`src/rtl/remote_key_dispatcher_pkg.sv`:
```
// Shared definitions for the remote key dispatcher.
// Contents:
//   INVALID_KEY      decoder code meaning "no key"
//   NUM_MAX_DEFAULT  highest code routed to the numeric consumer
//   COUNT_W          width of the fifo_count output
//   dispatch_state_t dispatch FSM state encoding
//   is_numeric()     routing decision for a key code
package remote_key_dispatcher_pkg;

  localparam logic [7:0] INVALID_KEY     = 8'hFF;
  localparam logic [7:0] NUM_MAX_DEFAULT = 8'h09;
  localparam int         COUNT_W         = 5;

  typedef enum logic [1:0] {
    ST_IDLE    = 2'd0,
    ST_NUM_OUT = 2'd1,
    ST_CMD_OUT = 2'd2
  } dispatch_state_t;

  function automatic logic is_numeric(input logic [7:0] key, input logic [7:0] num_max);
    return (key <= num_max);
  endfunction

endpackage

```
`src/rtl/remote_key_dispatcher_if.sv`:
```
// Bus between the key decoder / consumers and the dispatcher.
// Signals:
//   ready, remote_key      decoder level-valid and key code
//   num_valid/num_digit    numeric offer, num_ack accepts it
//   cmd_valid/cmd_code     command offer, cmd_ack accepts it
//   overflow, fifo_count   status
// Handshake: an offer is made by raising *_valid with its data; data is held
// stable while *_valid is high and the offer completes on the first rising
// clock edge where *_ack is also high. *_ack has no effect while the matching
// *_valid is low.
// Modports: slave = dispatcher side, master = decoder/consumer side.
interface remote_key_dispatcher_if;
  import remote_key_dispatcher_pkg::*;

  logic               ready;
  logic [7:0]         remote_key;
  logic               num_ack;
  logic               cmd_ack;
  logic               num_valid;
  logic [3:0]         num_digit;
  logic               cmd_valid;
  logic [7:0]         cmd_code;
  logic               overflow;
  logic [COUNT_W-1:0] fifo_count;

  modport slave (
    input  ready, remote_key, num_ack, cmd_ack,
    output num_valid, num_digit, cmd_valid, cmd_code, overflow, fifo_count
  );

  modport master (
    output ready, remote_key, num_ack, cmd_ack,
    input  num_valid, num_digit, cmd_valid, cmd_code, overflow, fifo_count
  );

endinterface

```
`src/rtl/remote_key_dispatcher_key_fifo.sv`:
```
// key_fifo: small synchronous FIFO holding accepted key codes.
// Ports:
//   clk, reset       clock, synchronous active-high reset
//   push, push_data  write request and data (written at the tail)
//   pop              read request (head advances)
//   head             current head entry (valid when !empty)
//   full, empty      occupancy flags
//   count            occupancy 0..DEPTH
// A push while full is honoured only when a pop happens in the same cycle.
module key_fifo #(
  parameter int DEPTH = 4,
  parameter int WIDTH = 8
) (
  input  logic                   clk,
  input  logic                   reset,
  input  logic                   push,
  input  logic [WIDTH-1:0]       push_data,
  input  logic                   pop,
  output logic [WIDTH-1:0]       head,
  output logic                   full,
  output logic                   empty,
  output logic [$clog2(DEPTH):0] count
);

  localparam int PW = $clog2(DEPTH);

  logic [WIDTH-1:0] mem [DEPTH];
  logic [PW-1:0]    wr_ptr;
  logic [PW-1:0]    rd_ptr;
  logic [PW:0]      count_q;
  logic             do_push;
  logic             do_pop;

  assign empty   = (count_q == '0);
  assign full    = (count_q == (PW+1)'(DEPTH));
  assign do_pop  = pop & ~empty;
  assign do_push = push & (~full | do_pop);
  assign head    = mem[rd_ptr];
  assign count   = count_q;

  // DEPTH is a power of two, so pointer overflow is the modulo wrap.
  always_ff @(posedge clk) begin
    if (reset) begin
      wr_ptr  <= '0;
      rd_ptr  <= '0;
      count_q <= '0;
    end else begin
      if (do_push) wr_ptr <= wr_ptr + PW'(1);
      if (do_pop)  rd_ptr <= rd_ptr + PW'(1);
      case ({do_push, do_pop})
        2'b10:   count_q <= count_q + (PW+1)'(1);
        2'b01:   count_q <= count_q - (PW+1)'(1);
        default: count_q <= count_q;
      endcase
    end
  end

  // Storage needs no reset: entries are only read after being written.
  always_ff @(posedge clk) begin
    if (do_push) mem[wr_ptr] <= push_data;
  end

endmodule

```
`src/rtl/remote_key_dispatcher.sv`:
```
// remote_key_dispatcher: captures key presses from an IR decoder, filters
// invalid codes and auto-repeats, queues them and hands each key to either
// the numeric or the command consumer, in capture order.
// Ports:
//   clk, reset   clock, synchronous active-high reset
//   bus          remote_key_dispatcher_if.slave (decoder + consumer handshakes)
//   dbg_state    current dispatch FSM state
// Parameters:
//   DEPTH    key FIFO entries (power of two, 2..16)
//   HOLDOFF  cycles during which a repeat of the last accepted key is dropped
//   NUM_MAX  highest key code routed to the numeric consumer
module remote_key_dispatcher
  import remote_key_dispatcher_pkg::*;
#(
  parameter int         DEPTH   = 4,
  parameter int         HOLDOFF = 16,
  parameter logic [7:0] NUM_MAX = NUM_MAX_DEFAULT
) (
  input  logic                     clk,
  input  logic                     reset,
  remote_key_dispatcher_if.slave   bus,
  output dispatch_state_t          dbg_state
);

  localparam int              HW           = (HOLDOFF < 1) ? 1 : $clog2(HOLDOFF + 1);
  localparam logic [HW-1:0]   HOLDOFF_LOAD = HW'(HOLDOFF);
  localparam int              FCW          = $clog2(DEPTH) + 1;

  // ---------------- capture filter ----------------
  logic          ready_d;
  logic [HW-1:0] holdoff_q;
  logic [7:0]    last_key_q;
  logic          overflow_q;
  logic          capture;
  logic          key_ok;
  logic          is_repeat;
  logic          candidate;
  logic          accept;
  logic          drop_full;

  // ---------------- FIFO / FSM ----------------
  logic            fifo_pop;
  logic            fifo_full;
  logic            fifo_empty;
  logic [7:0]      fifo_head;
  logic [FCW-1:0]  fifo_cnt;
  dispatch_state_t state_q, state_d;
  logic [3:0]      digit_q, digit_d;
  logic [7:0]      code_q, code_d;

  // ready is a level that may stay high for many cycles; only its rising
  // edge is a key press.
  assign capture   = bus.ready & ~ready_d;
  assign key_ok    = (bus.remote_key != INVALID_KEY);
  assign is_repeat = (bus.remote_key == last_key_q) && (holdoff_q != '0);
  assign candidate = capture & key_ok & ~is_repeat;
  // A full FIFO still takes the key when the dispatcher pops in the same cycle.
  assign accept    = candidate & (~fifo_full | fifo_pop);
  assign drop_full = candidate & fifo_full & ~fifo_pop;

  always_ff @(posedge clk) begin
    if (reset) begin
      ready_d    <= 1'b0;
      holdoff_q  <= '0;
      last_key_q <= INVALID_KEY;
      overflow_q <= 1'b0;
    end else begin
      ready_d    <= bus.ready;
      overflow_q <= drop_full;
      // Only accepted keys restart the holdoff window; dropped repeats and
      // overflow drops leave it running down.
      if (accept) begin
        holdoff_q  <= HOLDOFF_LOAD;
        last_key_q <= bus.remote_key;
      end else if (holdoff_q != '0) begin
        holdoff_q  <= holdoff_q - HW'(1);
      end
    end
  end

  key_fifo #(
    .DEPTH (DEPTH),
    .WIDTH (8)
  ) u_key_fifo (
    .clk       (clk),
    .reset     (reset),
    .push      (accept),
    .push_data (bus.remote_key),
    .pop       (fifo_pop),
    .head      (fifo_head),
    .full      (fifo_full),
    .empty     (fifo_empty),
    .count     (fifo_cnt)
  );

  // ---------------- dispatch FSM ----------------
  always_ff @(posedge clk) begin
    if (reset) begin
      state_q <= ST_IDLE;
      digit_q <= '0;
      code_q  <= '0;
    end else begin
      state_q <= state_d;
      digit_q <= digit_d;
      code_q  <= code_d;
    end
  end

  // The head is popped and its data registered in the same cycle, so the
  // offer appears one edge after the pop. Returning through IDLE after each
  // ack guarantees a gap cycle between offers.
  always_comb begin
    state_d  = state_q;
    digit_d  = digit_q;
    code_d   = code_q;
    fifo_pop = 1'b0;
    case (state_q)
      ST_IDLE: begin
        if (!fifo_empty) begin
          fifo_pop = 1'b1;
          if (is_numeric(fifo_head, NUM_MAX)) begin
            state_d = ST_NUM_OUT;
            digit_d = fifo_head[3:0];
          end else begin
            state_d = ST_CMD_OUT;
            code_d  = fifo_head;
          end
        end
      end
      ST_NUM_OUT: if (bus.num_ack) state_d = ST_IDLE;
      ST_CMD_OUT: if (bus.cmd_ack) state_d = ST_IDLE;
      default:    state_d = ST_IDLE;
    endcase
  end

  assign bus.num_valid  = (state_q == ST_NUM_OUT);
  assign bus.cmd_valid  = (state_q == ST_CMD_OUT);
  assign bus.num_digit  = digit_q;
  assign bus.cmd_code   = code_q;
  assign bus.overflow   = overflow_q;
  assign bus.fifo_count = COUNT_W'(fifo_cnt);
  assign dbg_state      = state_q;

endmodule

```
`src/flat_wrapper.sv`:
```
// flat-port wrapper written by rule: the top's interface ports become plain ports
module remote_key_dispatcher_flat import remote_key_dispatcher_pkg::*;
#(
  parameter int         DEPTH   = 4,
  parameter int         HOLDOFF = 16,
  parameter logic [7:0] NUM_MAX = NUM_MAX_DEFAULT
)
  (clk, reset, dbg_state, bus_ready, bus_remote_key, bus_num_ack, bus_cmd_ack, bus_num_valid, bus_num_digit, bus_cmd_valid, bus_cmd_code, bus_overflow, bus_fifo_count);
  remote_key_dispatcher_if bus_i ();
  input  logic clk;
  input  logic reset;
  output dispatch_state_t dbg_state;
  input wire logic [$bits(bus_i.ready)-1:0] bus_ready;
  input wire logic [$bits(bus_i.remote_key)-1:0] bus_remote_key;
  input wire logic [$bits(bus_i.num_ack)-1:0] bus_num_ack;
  input wire logic [$bits(bus_i.cmd_ack)-1:0] bus_cmd_ack;
  output wire logic [$bits(bus_i.num_valid)-1:0] bus_num_valid;
  output wire logic [$bits(bus_i.num_digit)-1:0] bus_num_digit;
  output wire logic [$bits(bus_i.cmd_valid)-1:0] bus_cmd_valid;
  output wire logic [$bits(bus_i.cmd_code)-1:0] bus_cmd_code;
  output wire logic [$bits(bus_i.overflow)-1:0] bus_overflow;
  output wire logic [$bits(bus_i.fifo_count)-1:0] bus_fifo_count;
  assign bus_i.ready = bus_ready;
  assign bus_i.remote_key = bus_remote_key;
  assign bus_i.num_ack = bus_num_ack;
  assign bus_i.cmd_ack = bus_cmd_ack;
  assign bus_num_valid = bus_i.num_valid;
  assign bus_num_digit = bus_i.num_digit;
  assign bus_cmd_valid = bus_i.cmd_valid;
  assign bus_cmd_code = bus_i.cmd_code;
  assign bus_overflow = bus_i.overflow;
  assign bus_fifo_count = bus_i.fifo_count;
  remote_key_dispatcher #(.DEPTH(DEPTH), .HOLDOFF(HOLDOFF), .NUM_MAX(NUM_MAX)) u_core (.clk(clk), .reset(reset), .bus(bus_i), .dbg_state(dbg_state));
endmodule
```
`config.mk`:
```
export PLATFORM = asap7
export DESIGN_NAME = remote_key_dispatcher_flat
export DESIGN_NICKNAME = d
export VERILOG_FILES = /design/src/rtl/remote_key_dispatcher_pkg.sv /design/src/rtl/remote_key_dispatcher_if.sv /design/src/rtl/remote_key_dispatcher_key_fifo.sv /design/src/rtl/remote_key_dispatcher.sv /design/src/flat_wrapper.sv
export SDC_FILE = /design/constraint.sdc
export NUM_CORES = 1
export LEC_CHECK = 0
export CAP_MARGIN = 20
export CORE_MARGIN = 1.5
export CORE_UTILIZATION = 30
export CORNER = WC
export CTS_CLUSTER_DIAMETER = 15
export CTS_CLUSTER_SIZE = 40
export DETAILED_ROUTE_END_ITERATION = 16
export DONT_BUFFER_PORTS = 1
export PLACE_DENSITY = 0.54
export RECOVER_POWER = 50
export REMOVE_ABC_BUFFERS = 1
export SLEW_MARGIN = 20
export SYNTH_ARGS = -nofsm -noshare
export SYNTH_HDL_FRONTEND = slang
export SYNTH_SLANG_ARGS = --single-unit
export TNS_END_PERCENT = 5
```
`constraint.sdc`:
```
# times in ps, capacitances in fF
create_clock -name clk -period 525 [get_ports clk]
set_input_delay 26.25 -clock clk [delete_from_list [all_inputs] [get_ports clk]]
set_output_delay 26.25 -clock clk [all_outputs]
set_load 2 [all_outputs]
```
`asap7_excerpts/config.mk`:
```
# Some lines of asap7/config.mk
# A value set with ?= is a default, which the design's own settings replace.
export DONT_USE_CELLS          = *x1p*_ASAP7* *xp*_ASAP7*
export DONT_USE_CELLS          += SDF* ICG*
export IO_PLACER_H             ?= M4
export IO_PLACER_V             ?= M5
export MIN_ROUTING_LAYER       ?= M2
export MIN_CLK_ROUTING_LAYER   ?= M4
export MAX_ROUTING_LAYER       ?= M7
```
`asap7_excerpts/tech.lef`:
```
# Some lines of asap7/lef/asap7_tech_1x_201209.lef
LAYER M2
  TYPE ROUTING ;
  DIRECTION HORIZONTAL ;
  WIDTH 0.018 ;
  PITCH 0.045 0.036 ;
END M2
LAYER M3
  TYPE ROUTING ;
  DIRECTION VERTICAL ;
  PITCH 0.036 ;
  WIDTH 0.018 ;
END M3
LAYER M4
  TYPE ROUTING ;
  DIRECTION HORIZONTAL ;
  PITCH 0.048 ;
  WIDTH 0.024 ;
END M4
LAYER M5
  TYPE ROUTING ;
  DIRECTION VERTICAL ;
  PITCH 0.048 ;
  WIDTH 0.024 ;
END M5
LAYER M6
  TYPE ROUTING ;
  DIRECTION HORIZONTAL ;
  PITCH 0.064 ;
  WIDTH 0.032 ;
END M6
LAYER M7
  TYPE ROUTING ;
  DIRECTION VERTICAL ;
  PITCH 0.064 ;
  WIDTH 0.032 ;
  TYPE ROUTING ;
  DIRECTION VERTICAL ;
END M7
# Some lines of asap7/lef/asap7sc7p5t_28_R_1x_220121a.lef
SITE asap7sc7p5t
  CLASS CORE ;
  SIZE 0.054 BY 0.270 ;
END asap7sc7p5t
```
`asap7_excerpts/setRC.tcl`:
```
# Some lines of asap7/setRC.tcl
# kohm/um and fF/um, for estimates until the routed wires are extracted.
set_layer_rc -layer M2 -resistance 4.62311E-02 -capacitance 1.84542E-01
set_layer_rc -layer M3 -resistance 3.63251E-02 -capacitance 1.53955E-01
set_layer_rc -layer M4 -resistance 2.03083E-02 -capacitance 1.89434E-01
set_layer_rc -layer M5 -resistance 1.93005E-02 -capacitance 1.71593E-01
set_layer_rc -layer M6 -resistance 1.18619E-02 -capacitance 1.76146E-01
set_layer_rc -layer M7 -resistance 1.25311E-02 -capacitance 1.47030E-01
set_wire_rc -signal -resistance 3.23151E-02 -capacitance 1.73323E-01
set_wire_rc -clock -resistance 5.13971E-02 -capacitance 1.44549E-01
```
`asap7_excerpts/cells.lib`:
```
/* An excerpt, not the whole library; the values are those that the flow read. It holds, for a
   selection of cell families, the type with the most instances after synthesis of run 1. Some cells
   of the worst setup path after synthesis of run 1 are included. Some of that path's arcs have
   their delay table, in full. All files have the units and conditions of the first. Everything else
   is left out. */
/* asap7/lib/NLDM/asap7sc7p5t_INVBUF_RVT_SS_nldm_220122.lib.gz */
library (asap7sc7p5t_INVBUF_RVT_SS_nldm_211120) {
  delay_model : table_lookup;
  capacitive_load_unit (1,ff);
  leakage_power_unit : "1pW";
  time_unit : "1ps";
  voltage_unit : "1V";
  nom_temperature : 100;
  nom_voltage : 0.63;
  operating_conditions (PVT_0P63V_100C) {
    process : 1;
    temperature : 100;
    voltage : 0.63;
  }
  cell (INVx1_ASAP7_75t_R) {
    area : 0.04374;
    leakage_power () {
      value : 707.158;
    }
    pin (Y) {
      direction : output;
      function : "!A";
    }
    pin (A) {
      direction : input;
      capacitance : 0.578766;
    }
  }
}
/* asap7/lib/NLDM/asap7sc7p5t_OA_RVT_SS_nldm_211120.lib.gz */
library (asap7sc7p5t_OA_RVT_SS_nldm_211120) {
  lu_table_template (delay_template_7x7_x1) {
    variable_1 : input_net_transition;
    variable_2 : total_output_net_capacitance;
  }
  cell (OA211x2_ASAP7_75t_R) {
    area : 0.11664;
    pin (Y) {
      direction : output;
      function : "(A1 * B * C) + (A2 * B * C)";
      timing () {
        related_pin : "A2";
        timing_sense : positive_unate;
        timing_type : combinational;
        cell_fall (delay_template_7x7_x1) {
          index_1 ("5, 10, 20, 40, 80, 160, 320");
          index_2 ("1.44, 2.88, 5.76, 11.52, 23.04, 46.08, 92.16");
          values ( \
            "48.666, 54.7872, 64.5092, 80.645, 109.886, 166.202, 278.06", \
            "50.0065, 56.1222, 65.7965, 82.0525, 111.264, 167.607, 279.45", \
            "52.4528, 58.554, 68.2722, 84.5117, 113.744, 170.089, 281.951", \
            "58.2497, 64.3504, 74.0541, 90.2688, 119.549, 175.933, 287.756", \
            "70.5449, 76.6304, 86.3603, 102.518, 131.786, 188.052, 299.871", \
            "88.66, 95.2225, 105.325, 122.179, 151.641, 207.836, 319.654", \
            "113.472, 120.685, 131.54, 148.657, 179.026, 235.326, 346.927" \
          );
        }
      }
    }
    pin (A1) {
      direction : input;
      capacitance : 0.452518;
    }
    pin (A2) {
      direction : input;
      capacitance : 0.481403;
    }
    pin (B) {
      direction : input;
      capacitance : 0.364942;
    }
    pin (C) {
      direction : input;
      capacitance : 0.375156;
    }
  }
  cell (OA21x2_ASAP7_75t_R) {
    area : 0.10206;
    leakage_power () {
      value : 2495.68;
    }
    pin (Y) {
      direction : output;
      function : "(A1 * B) + (A2 * B)";
    }
    pin (A1) {
      direction : input;
      capacitance : 0.513005;
    }
    pin (A2) {
      direction : input;
      capacitance : 0.542924;
    }
    pin (B) {
      direction : input;
      capacitance : 0.531608;
    }
  }
}
/* asap7/lib/NLDM/asap7sc7p5t_SEQ_RVT_SS_nldm_220123.lib */
library (asap7sc7p5t_SEQ_RVT_SS_nldm_220123) {
  lu_table_template (delay_template_7x7) {
    variable_1 : input_net_transition;
    variable_2 : total_output_net_capacitance;
  }
  cell (DFFHQNx1_ASAP7_75t_R) {
    area : 0.2916;
    leakage_power () {
      value : 3148.24;
    }
    pin (QN) {
      direction : output;
      function : "IQN";
      timing () {
        related_pin : "CLK";
        timing_sense : non_unate;
        timing_type : rising_edge;
        cell_fall (delay_template_7x7) {
          index_1 ("5, 10, 20, 40, 80, 160, 320");
          index_2 ("0.72, 1.44, 2.88, 5.76, 11.52, 23.04, 46.08");
          values ( \
            "68.9433, 77.2515, 90.3294, 109.369, 140.568, 197.644, 309.42", \
            "70.7562, 79.0601, 92.1511, 111.196, 142.39, 199.458, 311.233", \
            "74.375, 82.6789, 95.7604, 114.813, 145.952, 203.077, 314.854", \
            "81.2066, 89.5065, 102.591, 121.647, 152.842, 209.916, 321.694", \
            "91.8459, 100.137, 113.216, 132.27, 163.476, 220.554, 332.333", \
            "106.723, 115.02, 128.135, 147.19, 178.431, 235.508, 347.295", \
            "127.73, 135.986, 149.019, 168.13, 199.333, 256.593, 368.331" \
          );
        }
      }
    }
    pin (CLK) {
      direction : input;
      capacitance : 0.446638;
    }
    pin (D) {
      direction : input;
      capacitance : 0.524726;
    }
    ff (IQN,IQNN) {
      clocked_on : "CLK";
      next_state : "!D";
    }
  }
}
/* asap7/lib/NLDM/asap7sc7p5t_SIMPLE_RVT_SS_nldm_211120.lib.gz */
library (asap7sc7p5t_SIMPLE_RVT_SS_nldm_211120) {
  lu_table_template (delay_template_7x7_x1) {
    variable_1 : input_net_transition;
    variable_2 : total_output_net_capacitance;
  }
  cell (NAND2x1_ASAP7_75t_R) {
    area : 0.08748;
    leakage_power () {
      value : 1019.9;
    }
    pin (Y) {
      direction : output;
      function : "(!A) + (!B)";
    }
    pin (A) {
      direction : input;
      capacitance : 0.924899;
    }
    pin (B) {
      direction : input;
      capacitance : 0.924444;
    }
  }
  cell (OR2x6_ASAP7_75t_R) {
    area : 0.17496;
    pin (Y) {
      direction : output;
      function : "(A) + (B)";
      timing () {
        related_pin : "B";
        timing_sense : positive_unate;
        timing_type : combinational;
        cell_fall (delay_template_7x7_x1) {
          index_1 ("5, 10, 20, 40, 80, 160, 320");
          index_2 ("2.88, 5.76, 11.52, 23.04, 46.08, 92.16, 184.32");
          values ( \
            "39.1042, 43.4587, 50.3752, 61.7842, 81.8321, 119.89, 195.026", \
            "40.514, 44.8675, 51.7703, 63.1803, 83.2621, 121.329, 196.481", \
            "43.0826, 47.4323, 54.3738, 65.7767, 85.8812, 123.965, 199.082", \
            "48.0145, 52.3541, 59.2607, 70.6809, 90.7991, 128.918, 204.043", \
            "56.7041, 61.1636, 68.2437, 79.7418, 99.8798, 137.747, 212.822", \
            "68.343, 73.0889, 80.5519, 92.5555, 113.094, 151.312, 225.914", \
            "83.6958, 88.9018, 96.976, 109.508, 130.688, 169.262, 244.502" \
          );
        }
      }
    }
    pin (A) {
      direction : input;
      capacitance : 0.949366;
    }
    pin (B) {
      direction : input;
      capacitance : 0.935059;
    }
  }
}
```
Yosys cells after proc, flatten, opt, wreduce, memory -nomap -nowiden
Memory sizes are Yosys's and may differ from the RTL's. A register that Yosys moved wholly into a read port is not among the register bits.
Index checks and enable logic that the tools add are counted.
{ "op_classes": {"add_sub_neg": 5, "n_div": 0, "n_mul": 0, "bitwise": 16, "order_cmp": 1, "n_mux": 14, "shifts": 0, "reduce_logical": 10, "eq_ne": 10} }
{ "op_table": {"columns": ["cell", "n"], "rows": [
  ["two-way mux 2 bit", 6],
  ["two-way mux 5 bit", 2],
  ["AND reduction 3 bit", 3],
  ["bitwise AND 1 bit", 8],
  ["== test 8 bit", 1],
  ["less-or-equal comparator 8 x 4 -> 1 bit (second input constant)", 1],
  ["inequality test 8 bit (second input constant)", 1],
  ["inequality test 2 bit (second input constant)", 3],
  ["NOT 1 bit", 6],
  ["case mux 2 bit (3 select lines)", 1],
  ["case mux 3 bit (2 select lines)", 1],
  ["nonzero test 5 bit", 1],
  ["subtractor 5 x 1 -> 5 bit (second input constant)", 1],
  ["adder 2 x 1 -> 2 bit (second input constant)", 2],
  ["== test 2 x 1 -> 1 bit (second input constant)", 2],
  ["== test 2 bit (second input constant)", 2],
  ["two-way mux 1 bit", 4],
  ["nonzero test 2 bit", 2],
  ["adder 3 x 1 -> 3 bit (second input constant)", 1],
  ["== test 3 bit (second input constant)", 1],
  ["logical NOT 3 bit", 1],
  ["subtractor 3 x 1 -> 3 bit (second input constant)", 1],
  ["logical NOT 2 bit", 1],
  ["bitwise OR 1 bit", 2],
  ["other kinds (2)", 2]
]} }
{ "word_totals": {"out_inout_bits": 22, "word_cells": 68, "reg_bits": 36, "latch_bits": 0, "ramBits": 32, "romBits": 0, "memories": 1, "input_bits": 13} }
{ "mem_list": {"columns": ["name", "words", "width", "rd", "rd_clocked_by_memory_dff", "write_ports", "line_no", "source"], "rows": [
  ["u_core.u_key_fifo.mem", 4, 8, 1, 1, 1, "remote_key_dispatcher_key_fifo.sv:27", "logic [WIDTH-1:0] mem [DEPTH];"]
]} }

Logic depth before layout (Yosys ltp)
Gate-level depths: netlist of run 1.
{ "logic_depth": {"word_depth": 8, "ltp_mapped": 9, "depth_no_buf": 6} }

Cells and area by module
From an unflattened synthesis of run 1, not the netlist that was laid out.
{ "hier_totals": {"hier_cells": 398, "area_unflattened_um2": 51.030} }
{ "modules_own_cells": {"columns": ["mod", "n_inst", "cells_per_inst", "area_each_um2", "seq_area_each_um2"], "rows": [
  ["key_fifo", 1, 232, 29.554, 11.956],
  ["remote_key_dispatcher", 1, 166, 21.476, 8.456]
]} }

Worst setup path after synthesis of run 1
OpenSTA, ideal clock, no wires.
{ "synth_timing": {"kind": "register -> register", "from": "register with a tool-made name", "to": "register u_core.digit_q[1] (netlist: u_core.bus.num_digit[1])", "path_stages_with_launch": 9, "synth_period_minus_slack_ps": 482.5, "path_slack_ps": 42.5, "arrival_time_ps": 474.6, "path_buffers": 3, "required_ps": 517.1, "setup_ps": 7.9, "cell_sequence": "DFFHQNx1 > BUFx2 > OA211x2 > OR4x1 > AO211x2 > BUFx12f > OR2x6 > OA211x2 > BUFx6f"} }
{ "synth_lines": {"columns": ["item", "line_no", "source"], "rows": [
  ["end signal, assigned", "remote_key_dispatcher.sv:104", "digit_q <= digit_d;"],
  ["end, declared", "remote_key_dispatcher.sv:48", "logic [3:0] digit_q, digit_d;"]
]} }

The excerpt's cells in the synthesized netlist of run 1
{ "synth_cells_by_type": {"columns": ["lib_cell", "n", "total_area_um2"], "rows": [
  ["DFFHQNx1", 70, 20.412],
  ["NAND2x1", 53, 4.636],
  ["INVx1", 38, 1.662],
  ["OA21x2", 34, 3.470],
  ["OA211x2", 23, 2.683],
  ["OR2x6", 1, 0.175],
  ["types not in the excerpt (25)", 156, 16.213],
  ["all cells", 375, 49.251]
]} }

Worst setup path after synthesis of run 1, arc by arc
OpenSTA, ideal clock, no wires.
{ "synth_path_start": {"kind": "register -> register", "launch_clock_arrival_ps": 0.0} }
{ "synth_arcs": {"columns": ["lib_cell", "pins", "edge_in_out", "input_transition_ps", "load_cap_fF", "arc_delay_ps", "out_arrival_ps"], "rows": [
  ["DFFHQNx1", "CLK to QN", "rise to fall", 0.0, 5.12, 103.3, 103.3],
  ["BUFx2", "A to Y", "fall to fall", 75.7, 6.22, 64.1, 167.4],
  ["OA211x2", "A2 to Y", "fall to fall", 39.3, 0.99, 56.1, 223.6],
  ["OR4x1", "B to Y", "fall to fall", 22.4, 0.81, 57.5, 281.0],
  ["AO211x2", "C to Y", "fall to fall", 23.3, 2.17, 41.8, 322.9],
  ["BUFx12f", "A to Y", "fall to fall", 20.4, 9.07, 31.2, 354.1],
  ["OR2x6", "B to Y", "fall to fall", 15.8, 3.36, 42.7, 396.8],
  ["OA211x2", "A2 to Y", "fall to fall", 19.0, 1.12, 50.8, 447.6],
  ["BUFx6f", "A to Y", "fall to fall", 22.9, 0.52, 27.0, 474.6]
]} }
{ "synth_capture": {"arrival_time_ps": 474.6, "required_ps": 517.1, "path_slack_ps": 42.5} }

==> results of run 1 <==
-- path summary, 6_finish.rpt --
path                      startpoint                           to  cells past startpoint
max                         register          u_core.dbg_state[0]                      8
min                bus_remote_key[6]  u_core.u_key_fifo.mem[2][6]                      3
max reg2reg                 register          u_core.dbg_state[0]                      8
min reg2reg  u_core.bus.num_digit[0]      u_core.bus.num_digit[0]                      1
-- cell usage after synthesis, drive strengths merged --
cell     n  area [sq um]
AND3    14          1.22
NOR2    20          1.75
AND5     1         0.117
AND4     6         0.612
NAND3    2         0.321
OR4      6         0.612
OR2     14          1.31
OA21    34          3.47
NAND2   57          5.22
OR3      3         0.262
TIELO    1        0.0437
XOR2     1         0.160
AOI221   2         0.408
AO21    28          2.45
XNOR2   10          1.60
BUF     22          2.29
AOI21    6         0.700
AO221    1         0.146
INV     38          1.66
DFFHQN  70          20.4
AND2    10         0.875
AO211    1         0.233
OAI21    4         0.467
OA211   23          2.68
OA31     1         0.219
-- metal layers --
layer / wire, um / track usage, % / part of all wire, %
M7: 0 / 0 / 0
M6: 0 / 0 / 0
M5: 13 / 0.985 / 1.4
M4: 80 / 2.38 / 8.6
M3: 382 / 7.83 / 41
M2: 449 / 11.6 / 49
-- flip-flops by register name (all words and copies together), names as in the netlist, named ones only --
register,cells
u_core.dbg_state,2
u_core.bus.num_digit,4
u_core.holdoff_q,5
u_core.bus.overflow,1
u_core.u_key_fifo.wr_ptr,2
u_core.u_key_fifo.mem,32
u_core.u_key_fifo.count,3
u_core.ready_d,1
u_core.bus.cmd_code,8
u_core.last_key_q,8
u_core.u_key_fifo.rd_ptr,2
-- kinds of logic after synthesis --
group	count (synthesis)	synth area share, %
AO/OA/AOI/OAI	100	21.9
other	1	0.0888
flip-flops	70	41.4
AND/OR/NAND/NOR	133	25.0
XOR/XNOR	11	3.58
buffers and inverters	60	8.02
-- layout make-up --
| class | instances | area [sq um] |
|---|---|---|
| multi-input cells | 244 | 24.8 |
| flip-flops and latches | 70 | 20.4 |
| repair buffers | 41 | 3.13 |
| tie cells | 2 | 0.0875 |
| fillers | 753 | 108 |
| well taps | 94 | 2.74 |
| clock inverters | 3 | 0.248 |
| clock buffers | 13 | 1.79 |
| inverters | 38 | 1.66 |
-- tightest hold or removal path, cell delays in order --
cell and delay (ps):
BUFx2 23, BUFx2 34, OA21x2 37
-- report_power, final --
part	switching [mW]	internal [mW]	total [mW]
Sequential	0.0279	0.196	0.224
Clock	0.0453	0.0528	0.0982
Combinational	0.110	0.115	0.225
Total	0.183	0.364	0.547
-- stage by stage --
stage / hold slack [ps] / worst slack, ps / std cells
6_report: 5.56 / 27.5 / 505
5_1_grt: 1.31 / 10.0 / 505
4_1_cts: 1.18 / 29.8 / 501
3_5_place_dp: 23.2 / 49.6 / 454
3_3_place_gp: 22.8 / 53.4 / 454
2_1_floorplan: 17.6 / -24.9 / 354
-- timing repair --
| action | 4_1_cts | 5_1_grt |
|---|---|---|
| hold buffers | 31 | 4 |
| setup buffers | 0 | 0 |
| resized for setup | 0 | 0 |
| hold endpoints to repair | 55 | 8 |
==> parameters.txt, run 1 <==
Parameter                              Value

Detailed routing
  Drc violations ... 0
  Via Count ... 3204
  Antenna-violating nets left ... 0
  First-pass DRT Iterations ... 2
  Detailed-route wire length ... 925 um
  DRT iter0 DRCs ... 70
  Avg Vias per Cell ... 6.34
  Post-detailed-route wirelength per cell ... 1.83 um

Die
  Effective utilization at floorplan ... a little under a third
  Die outline height ... 15.8 um
  Horiz. Die Dim ... 15.8 um
  Floorplan core area ... 162 sq um
  Die Footprint ... 250 sq um
  I/O pin cnt ... 35
  Number of rows in the core area ... 47

Outcome
  Status ... complete, no violations

Final layout
  Most frequent standard cell in the layout excluding fill and tap cells ... DFFHQNx1
  Proportion of layout cells with a drive suffix above 1 ... about 38%
  Post-route cell area ... 54.9 sq um
  Final core utilization ... 33.8%
  Antenna diode count ... 0
  Synthesis-to-finish area growth ... 11.4%
  Number of nets in the layout ... 419
  Commonest cells after routing, fill and taps aside ... DFFHQNx1 (69), NAND2x1 (54), BUFx2 (39), INVx1 (38), OA21x2 (34)

STA
  Worst Skew ... between 7 and 8 ps
  Final hold violation count ... 0
  Max transition margin ... 26.1%
  Final slew viol count ... 0
  Setup repair after global routing missed its margin ... false
  Peak Freq ... a little over 2000 MHz
  Share of the cycle needed by the critical path after routing ... 94.8%
  Period minus WS final ... 497 ps
  Transition time at the pin with the least slew margin ... 237 ps
  Setup_tns ... 0 ps
  Setup-violating endpoint count in the final report ... 0

Place
  Routability congestion estimate ... 0.520
  Count of buffers inserted at the top-level ports ... 0
  Total half-perimeter wirelength after legalization and detailed placement ... 620 um
  Area of placed instances ... 50.3 sq um

Global route
  Aggregate global-route resource usage ... between 4 and 5%
  Global-route congestion overflow total ... 0
  Via count of the first global-routing pass ... 2811
  Wire length of the first global-routing pass ... between 1000 and 1500 um
  Maximum number of pins on one net before global-route repair ... 31

Power and ir drop
  Post-layout total power ... roughly 550 uW
  Maximum vdd ir drop ... 2110 uV
  Total leakage power ... 614 nW
  Power density over the cells ... ~10000 nW/um^2

CTS
  CTS H-tree depth ... 3
  Clk Latency, worst-skew pair ... about 94 ps
  Clock buffers created by TritonCTS ... 9
  Root cell of the clock tree ... BUFx4
  Number of buffers on the longest clock path ... 2
  Clock tree from TritonCTS ... done
  Clock sink total ... 70
  CTS clock-pin slew for the worst setup and hold paths ... 36 ps

Synth
  Distinct cells, synth ... 31
  Number of warnings reported in the yosys synthesis log ... 1
  Post-Syn Instances ... ~380
  Post-Syn Area per Cell ... 0.131 sq um
  Sequential area share after synthesis ... 41.4%
  Post-synthesis sequential element count ... 70
  Post-Synthesis Cell Area ... 49.3 sq um

Worst setup path
  Setup slack, reg-to-reg ... 28 ps
  CP Data Required Time ... 599 ps
  Cells along the critical path ... BUFx6f -> NAND2x1 -> OA211x2 -> OR4x1 -> AO211x2 -> OR2x6 -> AOI21x1 -> BUFx2
  WS Path Type ... register to register
  Delay-heaviest family, CP ... compound AO/OA/AOI/OAI gates
  Crit path max-delay cell type ... DFFHQNx2
  Kind of start point of the critical path ... register
  CP bufs+invs ... 2
  Arr. time, crit path ... about 570 ps
  CP endpoint kind ... register
  Worst-path maximum fanout ... 30
  Largest stage delay on the critical path ... between 90 and 100 ps

Min path
  Worst hold path class ... input pin to register

Flow run
  Max-cap violations ... 0
Note: power is estimated with default switching activity, not from simulation.
==> run 2: changes to the inputs <==
Settings changed: CELL_PAD_IN_SITES_DETAIL_PLACEMENT set to 1, CELL_PAD_IN_SITES_GLOBAL_PLACEMENT set to 1, PLACE_DENSITY 0.54 to 0.62.
Clock period 525 ps to 590 ps, I/O delays scaled along.
==> run 2 against run 1 <==
Against the previous run:
- power down 12%
- global-route usage up 0.13 points
- non-clock buffer count down 9
- worst setup slack better by 27 ps
- clock power down 14%
- via count down 2.5%
- first-iteration DRC count down 11%
- final area down 1.7%
- register-to-register slack better by 27 ps
- hold slack better by 0.56 ps
- critical path depth unchanged
- largest cell class unchanged
- largest power group is now registers
==> parameters.txt, run 2 (synthesis gave the netlist of run 1 again) <==
Parameter                              Value

STA
  Final slew viol count ... 0 (unchanged)
  Worst Skew ... 5.93 ps (was 7.30 ps)
  Max transition margin ... 27.4% (was 26.1%)
  Peak Freq ... 1870 MHz (was 2010 MHz)
  Setup-violating endpoint count in the final report ... 0 (unchanged)
  Transition time at the pin with the least slew margin ... 232 ps (was 237 ps)
  Share of the cycle needed by the critical path after routing ... 90.8% (was 94.8%)
  Setup_tns ... 0 ps (unchanged)
  Setup repair after global routing missed its margin ... false (unchanged)
  Final hold violation count ... 0 (unchanged)
  Worst-case hold slack ... 6.12 ps (was 5.56 ps)
  Period minus WS final ... 536 ps (was 497 ps)

Detailed routing
  First-pass DRT Iterations ... 3 (was 2)
  M4 Routed Length ... 65 um (was 80 um)
  Antenna-violating nets left ... 0 (unchanged)
  Via Count ... 3124 (was 3204)
  Detailed-route wire length ... 950 um (was 925 um)
  Post-detailed-route wirelength per cell ... 1.92 um (was 1.83 um)
  Drc violations ... 0 (unchanged)
  M2 Wirelength ... 459 um (was 449 um)
  Avg Vias per Cell ... 6.30 (was 6.34)
  DRT iter0 DRCs ... 62 (was 70)
  M3 wire length ... 410 um (was 382 um)

Worst setup path
  CP endpoint kind ... register (unchanged)
  FF-to-FF End ... u_core.u_key_fifo.mem[1][4] (was u_core.dbg_state[0])
  Setup slack, reg-to-reg ... 54 ps (was 28 ps)
  Arr. time, crit path ... 609 ps (was 572 ps)
  WS Path Type ... register to register (unchanged)
  Timing startpoint of the critical path ... u_core.holdoff_q[0]
  Kind of start point of the critical path ... register (unchanged)
  Worst Reg2Reg Path Length in Cells ... 8 (unchanged)
  Worst-path maximum fanout ... 19 (was 30)
  Worst setup path endpoint ... u_core.u_key_fifo.mem[1][4] (was u_core.dbg_state[0])
  Startpoint of the worst register-to-register path ... u_core.holdoff_q[0]
  CP Data Required Time ... 663 ps (was 599 ps)

Power and ir drop
  Post-layout total power ... 479 uW (was 547 uW)
  Switching Fraction ... 33.1% (was 33.4%)
  Total leakage power ... 597 nW (was 614 nW)
  NetSw ... 158 uW (was 183 uW)
  Power density over the cells ... 8880 nW/um^2 (was 9970 nW/um^2)
  Maximum vdd ir drop ... 1770 uV (was 2110 uV)
  Combinational share of power ... 40.6% (was 41.1%)
  Internal power ... 320 uW (was 364 uW)
  Relative contribution of sequential cells to total power ... 41.7% (was 40.9%)
  Power share of the clock group ... 17.7% (was 18.0%)

Final layout
  Number of nets in the layout ... 410 (was 419)
  Flip-flop count of the largest register, all copies and words added ... 32 (unchanged)
  Fill cell count ... 898 (was 753)
  Commonest cells after routing, fill and taps aside ... DFFHQNx1 (69), NAND2x1 (54), INVx1 (38), OA21x2 (34), BUFx2 (33) (was DFFHQNx1 (69), NAND2x1 (54), BUFx2 (39), INVx1 (38), OA21x2 (34))
  Proportion of layout cells with a drive suffix above 1 ... 36.3% (was 37.7%)
  Largest Register ... u_core.u_key_fifo.mem (unchanged)
  Most frequent standard cell in the layout excluding fill and tap cells ... DFFHQNx1 (unchanged)
  Antenna diode count ... 0 (unchanged)
  Synthesis-to-finish area growth ... 9.53% (was 11.4%)

Global route
  M3 GRT Util ... 8.51% (was 7.83%)
  M4 Resource Use GR ... 2.14% (was 2.38%)
  Maximum number of pins on one net before global-route repair ... 33 (was 31)
  Routing layer with the top usage in global route ... M2 (unchanged)
  Via count of the first global-routing pass ... 3071 (was 2811)
  Aggregate global-route resource usage ... 4.77% (was 4.64%)
  Global-route congestion overflow total ... 0 (unchanged)
  M2 Use GR ... 11.7% (was 11.6%)
  Wire length of the first global-routing pass ... 1510 um (was 1450 um)

Place
  Count of buffers inserted at the top-level ports ... 0 (unchanged)
  Total half-perimeter wirelength after legalization and detailed placement ... 647 um (was 620 um)
  Routability congestion estimate ... 0.520 (about the same)

Die
  Die outline height ... 15.8 um (unchanged)
  Number of rows in the core area ... 47 (unchanged)
  Effective utilization at floorplan ... 30.3% (unchanged)
  Floorplan core area ... 162 sq um (unchanged)
  Die Footprint ... 250 sq um (unchanged)
  I/O pin cnt ... 35 (unchanged)
  Horiz. Die Dim ... 15.8 um (unchanged)

CTS
  Number of buffers on the longest clock path ... 2 (unchanged)
  CTS H-tree depth ... 3 (unchanged)
  CTS-repair resized insts ... 0 (unchanged)
  Clock tree from TritonCTS ... done (unchanged)
  CTS clock-pin slew for the worst setup and hold paths ... 33 ps (was 36 ps)
  Clock buffers created by TritonCTS ... 9 (unchanged)
  Clock sink total ... 70 (unchanged)
  Root cell of the clock tree ... BUFx4 (unchanged)
  Clk Latency, worst-skew pair ... 91 ps (was 94 ps)

Min path
  Worst hold path class ... input pin to register (unchanged)

Outcome
  Status ... complete, no violations (unchanged)

Flow run
  Max-cap violations ... 0 (unchanged)
## run 2: cell types whose count changed in the layout (fill, tap and decap cells not counted)
cell | previous run | this run
OR2x6 | 1 | 0
INVx5 | 1 | 0
BUFx24 | 1 | 0
BUFx6f | 2 | 0
BUFx4f | 2 | 0
BUFx10 | 1 | 4
INVx3 | 2 | 1
OR2x2 | 13 | 14
BUFx2 | 39 | 33
BUFx5 | 0 | 1
## run 2: worst min-delay path by stage
stage	start	endpoint	slack, ps	cells after the start
6_report	bus_ready	u_core.holdoff_q[1]	6	5
5_1_grt	bus_remote_key[1]	u_core.u_key_fifo.mem[0][1]	4	3
4_1_cts	bus_ready	u_core.holdoff_q[1]	6	5
3_5_place_dp	reset	u_core.dbg_state[0]	26	1
3_3_place_gp	reset	u_core.dbg_state[1]	27	1
2_1_floorplan	reset	u_core.dbg_state[0]	21	1
## run 2: metal layers
metal	part of all wire, %	up-vias
M1	-	1286
M7	0	-
M4	6.8	16
M3	43	89
M5	1.5	0
M6	0	0
M2	48	1733
## run 2: per-stage QoR
| step | std cells | instance area (sq um) | worst slack (ps) | utilization [%] |
|---|---|---|---|---|
| after floorplan | 354 | 47.0 | 40.1 | - |
| after global routing | 496 | 53.9 | 37.2 | 33.2 |
| after CTS | 496 | 54.1 | 87.1 | 33.3 |
| after global placement | 452 | 50.1 | 110 | 30.9 |
| after detailed placement | 452 | 50.1 | 109 | 30.9 |
| final | 496 | 53.9 | 54.5 | 33.2 |
## run 2: cell type report
cell class | instances | area, sq um | share of cell area (%)
Clock buffer | 15 | 1.88 | 3.49
Clock inverter | 1 | 0.0729 | 0.135
Inverter | 38 | 1.66 | 3.08
Multi-Input combinational cell | 244 | 24.7 | 45.8
Sequential cell | 70 | 20.4 | 37.9
Tap cell | 94 | 2.74 | 5.08
Tie cell | 2 | 0.0875 | 0.162
Timing Repair Buffer | 32 | 2.38 | 4.41
## run 2: what timing repair did
item	4_1_cts	5_1_grt
hold buffers	28	0
setup buffers	0	0
endpoints found under the hold margin	55	0
## run 2: power by group through the flow
stage	logic, mW	registers [mW]	clock network [mW]
after floorplan	0.169	0.206	0
after global placement	0.190	0.204	0
after detailed placement	0.192	0.205	0
after CTS	0.199	0.200	0.0861
after global routing	0.207	0.202	0.0896
final	0.194	0.199	0.0849
## run 2: critical path: stages, from the launching register on
cell and delay (ps):
DFFHQNx1 102, AND4x1 74, AND2x2 42, OA31x2 42, BUFx2 85, NAND2x2 71
NAND2x1 34, OA21x2 36, BUFx2 26
==> run 3: changes to the inputs <==
Settings changed: ABC_AREA set to 1.
==> run 3 against run 2 <==
Against the previous run:
- via count down 0.77%
- clock-buffer cell count unchanged
- critical path depth up 3
- synthesized cell count up 5.1%
- clock power up 2.6%
- hold slack worse by 0.63 ps
- die area up 4.3%
- sequential power up 2%
- final cell count up 5.2%
- core utilization up 0.074 points
- global-route usage up 0.079 points
- first-iteration DRC count down 42%
- highest routed layer unchanged
==> parameters.txt, run 3 <==
Parameter                              Value

Synth
  Distinct cells, synth ... 28 (was 31)
  Most repeated cell in the gate-level netlist after synthesis ... DFFHQNx1 (unchanged)
  Post-Synthesis Cell Area ... 51.9 sq um (was 49.3 sq um)
  Synthesized-area fraction occupied by ao, oa, aoi and oai cells ... 21.9% (about the same)
  Number of warnings reported in the yosys synthesis log ... 1 (unchanged)
  Post-Syn Instances ... 394 (was 375)
  Post-synthesis sequential element count ... 70 (unchanged)
  Most common library cells after synthesis ... DFFHQNx1 (70), NAND2x1 (53), AO21x1 (51), OAI21x1 (46), INVx1 (40) (was DFFHQNx1 (70), NAND2x1 (53), INVx1 (38), OA21x2 (34), AO21x1 (28))
  Sequential area share after synthesis ... 39.4% (was 41.4%)
  Adder-cell share of the synthesized area ... 0% (unchanged)
  Post-Syn Area per Cell ... 0.132 sq um (was 0.131 sq um)
  Dominant cell type by area after synthesis ... DFFHQNx1 (unchanged)
  Commonest register cell after synthesis ... DFFHQNx1 (unchanged)
  Largest family of logic cells by synthesized area ... simple AND/OR/NAND/NOR gates (unchanged)
  Share of synthesized cell area in and, or, nand and nor gates ... 24.9% (was 25.0%)
  Fraction of synthesis flops using an asynchronous set or reset pin ... 0% (unchanged)
  Synthesized-area fraction occupied by xor and xnor cells ... 4.36% (was 3.58%)
  Leading post-synthesis cells by cell area ... DFFHQNx1 (39%), OAI21x1 (10%), NAND2x1 (8.9%) (was DFFHQNx1 (41%), NAND2x1 (9.4%), OA21x2 (7.0%))
  Share of Yosys cell area claimed by the top area cell type ... 39.4% (was 41.4%)

Die
  Number of rows in the core area ... 48 (was 47)
  Floorplan core area ... 170 sq um (was 162 sq um)
  I/O pin cnt ... 35 (unchanged)
  Horiz. Die Dim ... 16.1 um (was 15.8 um)
  Die Footprint ... 261 sq um (was 250 sq um)
  Die outline height ... 16.1 um (was 15.8 um)
  Effective utilization at floorplan ... 30.5% (was 30.3%)

Power and ir drop
  Total leakage power ... 606 nW (was 597 nW)
  Combinational share of power ... 41.8% (was 40.6%)
  Internal power ... 312 uW (was 320 uW)
  NetSw ... 187 uW (was 158 uW)
  Power density over the cells ... 8820 nW/um^2 (was 8880 nW/um^2)
  Power share of the clock group ... 17.4% (was 17.7%)
  Switching Fraction ... 37.5% (was 33.1%)
  Relative contribution of sequential cells to total power ... 40.7% (was 41.7%)
  Maximum vdd ir drop ... 1710 uV (was 1770 uV)
  Post-layout total power ... 499 uW (was 479 uW)

STA
  Final slew viol count ... 0 (unchanged)
  Period minus WS final ... 538 ps (was 536 ps)
  Final hold violation count ... 0 (unchanged)
  Setup repair after global routing missed its margin ... false (unchanged)
  Setup-violating endpoint count in the final report ... 0 (unchanged)
  Max transition margin ... 53.7% (was 27.4%)
  Worst Skew ... 5.93 ps (about the same)
  Peak Freq ... 1860 MHz (was 1870 MHz)
  Setup_tns ... 0 ps (unchanged)
  Share of the cycle needed by the critical path after routing ... 91.2% (was 90.8%)
  Transition time at the pin with the least slew margin ... 148 ps (was 232 ps)

Worst setup path
  CP endpoint kind ... register (unchanged)
  Arr. time, crit path ... 624 ps (was 609 ps)
  WS Path Type ... register to register (unchanged)
  Largest stage delay on the critical path ... 115 ps (was 102 ps)
  Kind of start point of the critical path ... register (unchanged)
  CP Data Required Time ... 676 ps (was 663 ps)
  Crit path max-delay cell type ... DFFHQNx1 (unchanged)
  Worst-path maximum fanout ... 16 (was 19)
  Cells along the critical path ... NAND3x2 -> NOR3x1 -> INVx1 -> NAND2x1 -> OAI21x1 -> NOR2x2 -> NAND2x2 -> NOR2x2 -> NAND2x1 -> BUFx2 -> OAI21x1 (was AND4x1 -> AND2x2 -> OA31x2 -> BUFx2 -> NAND2x2 -> NAND2x1 -> OA21x2 -> BUFx2)

Place
  Count of buffers inserted at the top-level ports ... 0 (unchanged)
  Total half-perimeter wirelength after legalization and detailed placement ... 704 um (was 647 um)
  Area of placed instances ... 52.2 sq um (was 50.1 sq um)
  Routability congestion estimate ... 0.519 (was 0.520)

Detailed routing
  M3 wire length ... 475 um (was 410 um)
  Detailed-route wire length ... 992 um (was 950 um)
  Antenna-violating nets left ... 0 (unchanged)
  Via Count ... 3100 (was 3124)
  M2 Wirelength ... 442 um (was 459 um)
  Drc violations ... 0 (unchanged)
  DRT iter0 DRCs ... 36 (was 62)
  First-pass DRT Iterations ... 3 (unchanged)
  Post-detailed-route wirelength per cell ... 1.90 um (was 1.92 um)
  M4 Routed Length ... 44 um (was 65 um)
  Avg Vias per Cell ... 5.94 (was 6.30)

Final layout
  Synthesis-to-finish area growth ... 9.17% (was 9.53%)
  Flip-flop count of the largest register, all copies and words added ... 32 (unchanged)
  Commonest cells after routing, fill and taps aside ... DFFHQNx1 (70), NAND2x1 (54), AO21x1 (51), OAI21x1 (46), BUFx2 (42) (was DFFHQNx1 (69), NAND2x1 (54), INVx1 (38), OA21x2 (34), BUFx2 (33))
  Largest Register ... u_core.u_key_fifo.mem (unchanged)
  Antenna diode count ... 0 (unchanged)
  Proportion of layout cells with a drive suffix above 1 ... 23.7% (was 36.3%)
  Fill cell count ... 974 (was 898)
  Most frequent standard cell in the layout excluding fill and tap cells ... DFFHQNx1 (unchanged)
  Post-route cell area ... 56.6 sq um (was 53.9 sq um)
  Number of nets in the layout ... 434 (was 410)

CTS
  Number of buffers on the longest clock path ... 2 (unchanged)
  CTS clock-pin slew for the worst setup and hold paths ... 36 ps (was 33 ps)
  Root cell of the clock tree ... BUFx4 (unchanged)
  CTS H-tree depth ... 3 (unchanged)
  Clock buffers created by TritonCTS ... 9 (unchanged)
  Clock tree from TritonCTS ... done (unchanged)
  CTS-repair resized insts ... 0 (unchanged)
  Clk Latency, worst-skew pair ... 93 ps (was 91 ps)
  Clock sink total ... 70 (unchanged)

Global route
  Via count of the first global-routing pass ... 3010 (was 3071)
  Global-route congestion overflow total ... 0 (unchanged)
  Aggregate global-route resource usage ... 4.85% (was 4.77%)
  Wire length of the first global-routing pass ... 1570 um (was 1510 um)
  Maximum number of pins on one net before global-route repair ... 19 (was 33)

Outcome
  Status ... complete, no violations (unchanged)

Min path
  Worst hold path class ... input pin to register (unchanged)

Flow run
  Max-cap violations ... 0 (unchanged)
## run 3: cell count changes in the layout (fill, tap and decap cells not counted), moves of 6 or more
cell | previous run | this run
OR2x2 | 14 | 1
BUFx2 | 33 | 42
OAI21x1 | 4 | 46
AO21x1 | 28 | 51
OR4x1 | 6 | 0
XOR2x2 | 1 | 8
NOR2x1 | 20 | 29
OA21x2 | 34 | 2
OA211x2 | 23 | 1
AND4x1 | 6 | 0
## run 3: metal layers
layer,GRT usage [%],vias to the layer above,part of all wire (%)
M3,9.32,70,48
M1,-,1301,-
M2,10.8,1707,45
M5,1.96,0,2.9
M4,1.54,22,4.4
M6,0,0,0
M7,0,-,0
## run 3: critical path, delay by kind of cell (launching register included)
| kind | cells | cell delay [ps] |
|---|---|---|
| AND/OR/NAND/NOR | 7 | 281 |
| buffers and inverters | 2 | 72 |
| AO/OA/AOI/OAI | 2 | 56 |
| flip-flops | 1 | 115 |
## run 3: timing repair
item | CTS | global route
setup buffers | 0 | 0
hold endpoints to repair | 57 | 0
hold buffers | 34 | 0
## run 3: layout make-up
class	instances	area (sq um)	share of cell area [%]
Sequential cell	70	20.4	36.1
Clock inverter	1	0.0729	0.129
Tap cell	96	2.80	4.94
Tie cell	2	0.0875	0.155
Inverter	42	1.87	3.30
Multi-Input combinational cell	255	26.4	46.7
Clock buffer	15	1.94	3.43
Timing Repair Buffer	41	3.00	5.31
## run 3: path summary, 6_finish.rpt
| check | startpoint | end | slack, ps | cells after the start |
|---|---|---|---|---|
| worst max-delay path | u_core.holdoff_q[0] | u_core.u_key_fifo.mem[1][4] | 52 | 11 |
| worst min-delay path | reset | u_core.bus.cmd_code[7] | 5 | 2 |
| worst max register to register | u_core.holdoff_q[0] | u_core.u_key_fifo.mem[1][4] | 52 | 11 |
| worst min register to register | u_core.u_key_fifo.mem[1][6] | u_core.u_key_fifo.mem[1][6] | 75 | 1 |
## run 3: through the flow
stage	hold slack, ps	worst slack (ps)	cells	util, %
after floorplan	20.8	63.4	369	-
after global placement	29.4	89.0	472	30.7
after detailed placement	30.5	75.9	472	30.7
after CTS	2.90	51.1	522	33.3
after global routing	2.64	23.6	522	33.3
final	5.49	52.1	522	33.3
## run 3: cells by family after synthesis
logic type | count (synthesis)
AO/OA/AOI/OAI | 110
XOR/XNOR | 14
buffers and inverters | 68
flip-flops | 70
other | 1
AND/OR/NAND/NOR | 131
## run 3: power groups by stage
| stage | Sequential [mW] | Combinational (mW) | Clock (mW) |
|---|---|---|---|
| floorplan | 0.208 | 0.178 | 0 |
| global placement | 0.208 | 0.203 | 0 |
| detailed placement | 0.208 | 0.206 | 0 |
| CTS | 0.204 | 0.213 | 0.0889 |
| global route | 0.206 | 0.222 | 0.0923 |
| finish | 0.203 | 0.209 | 0.0871 |
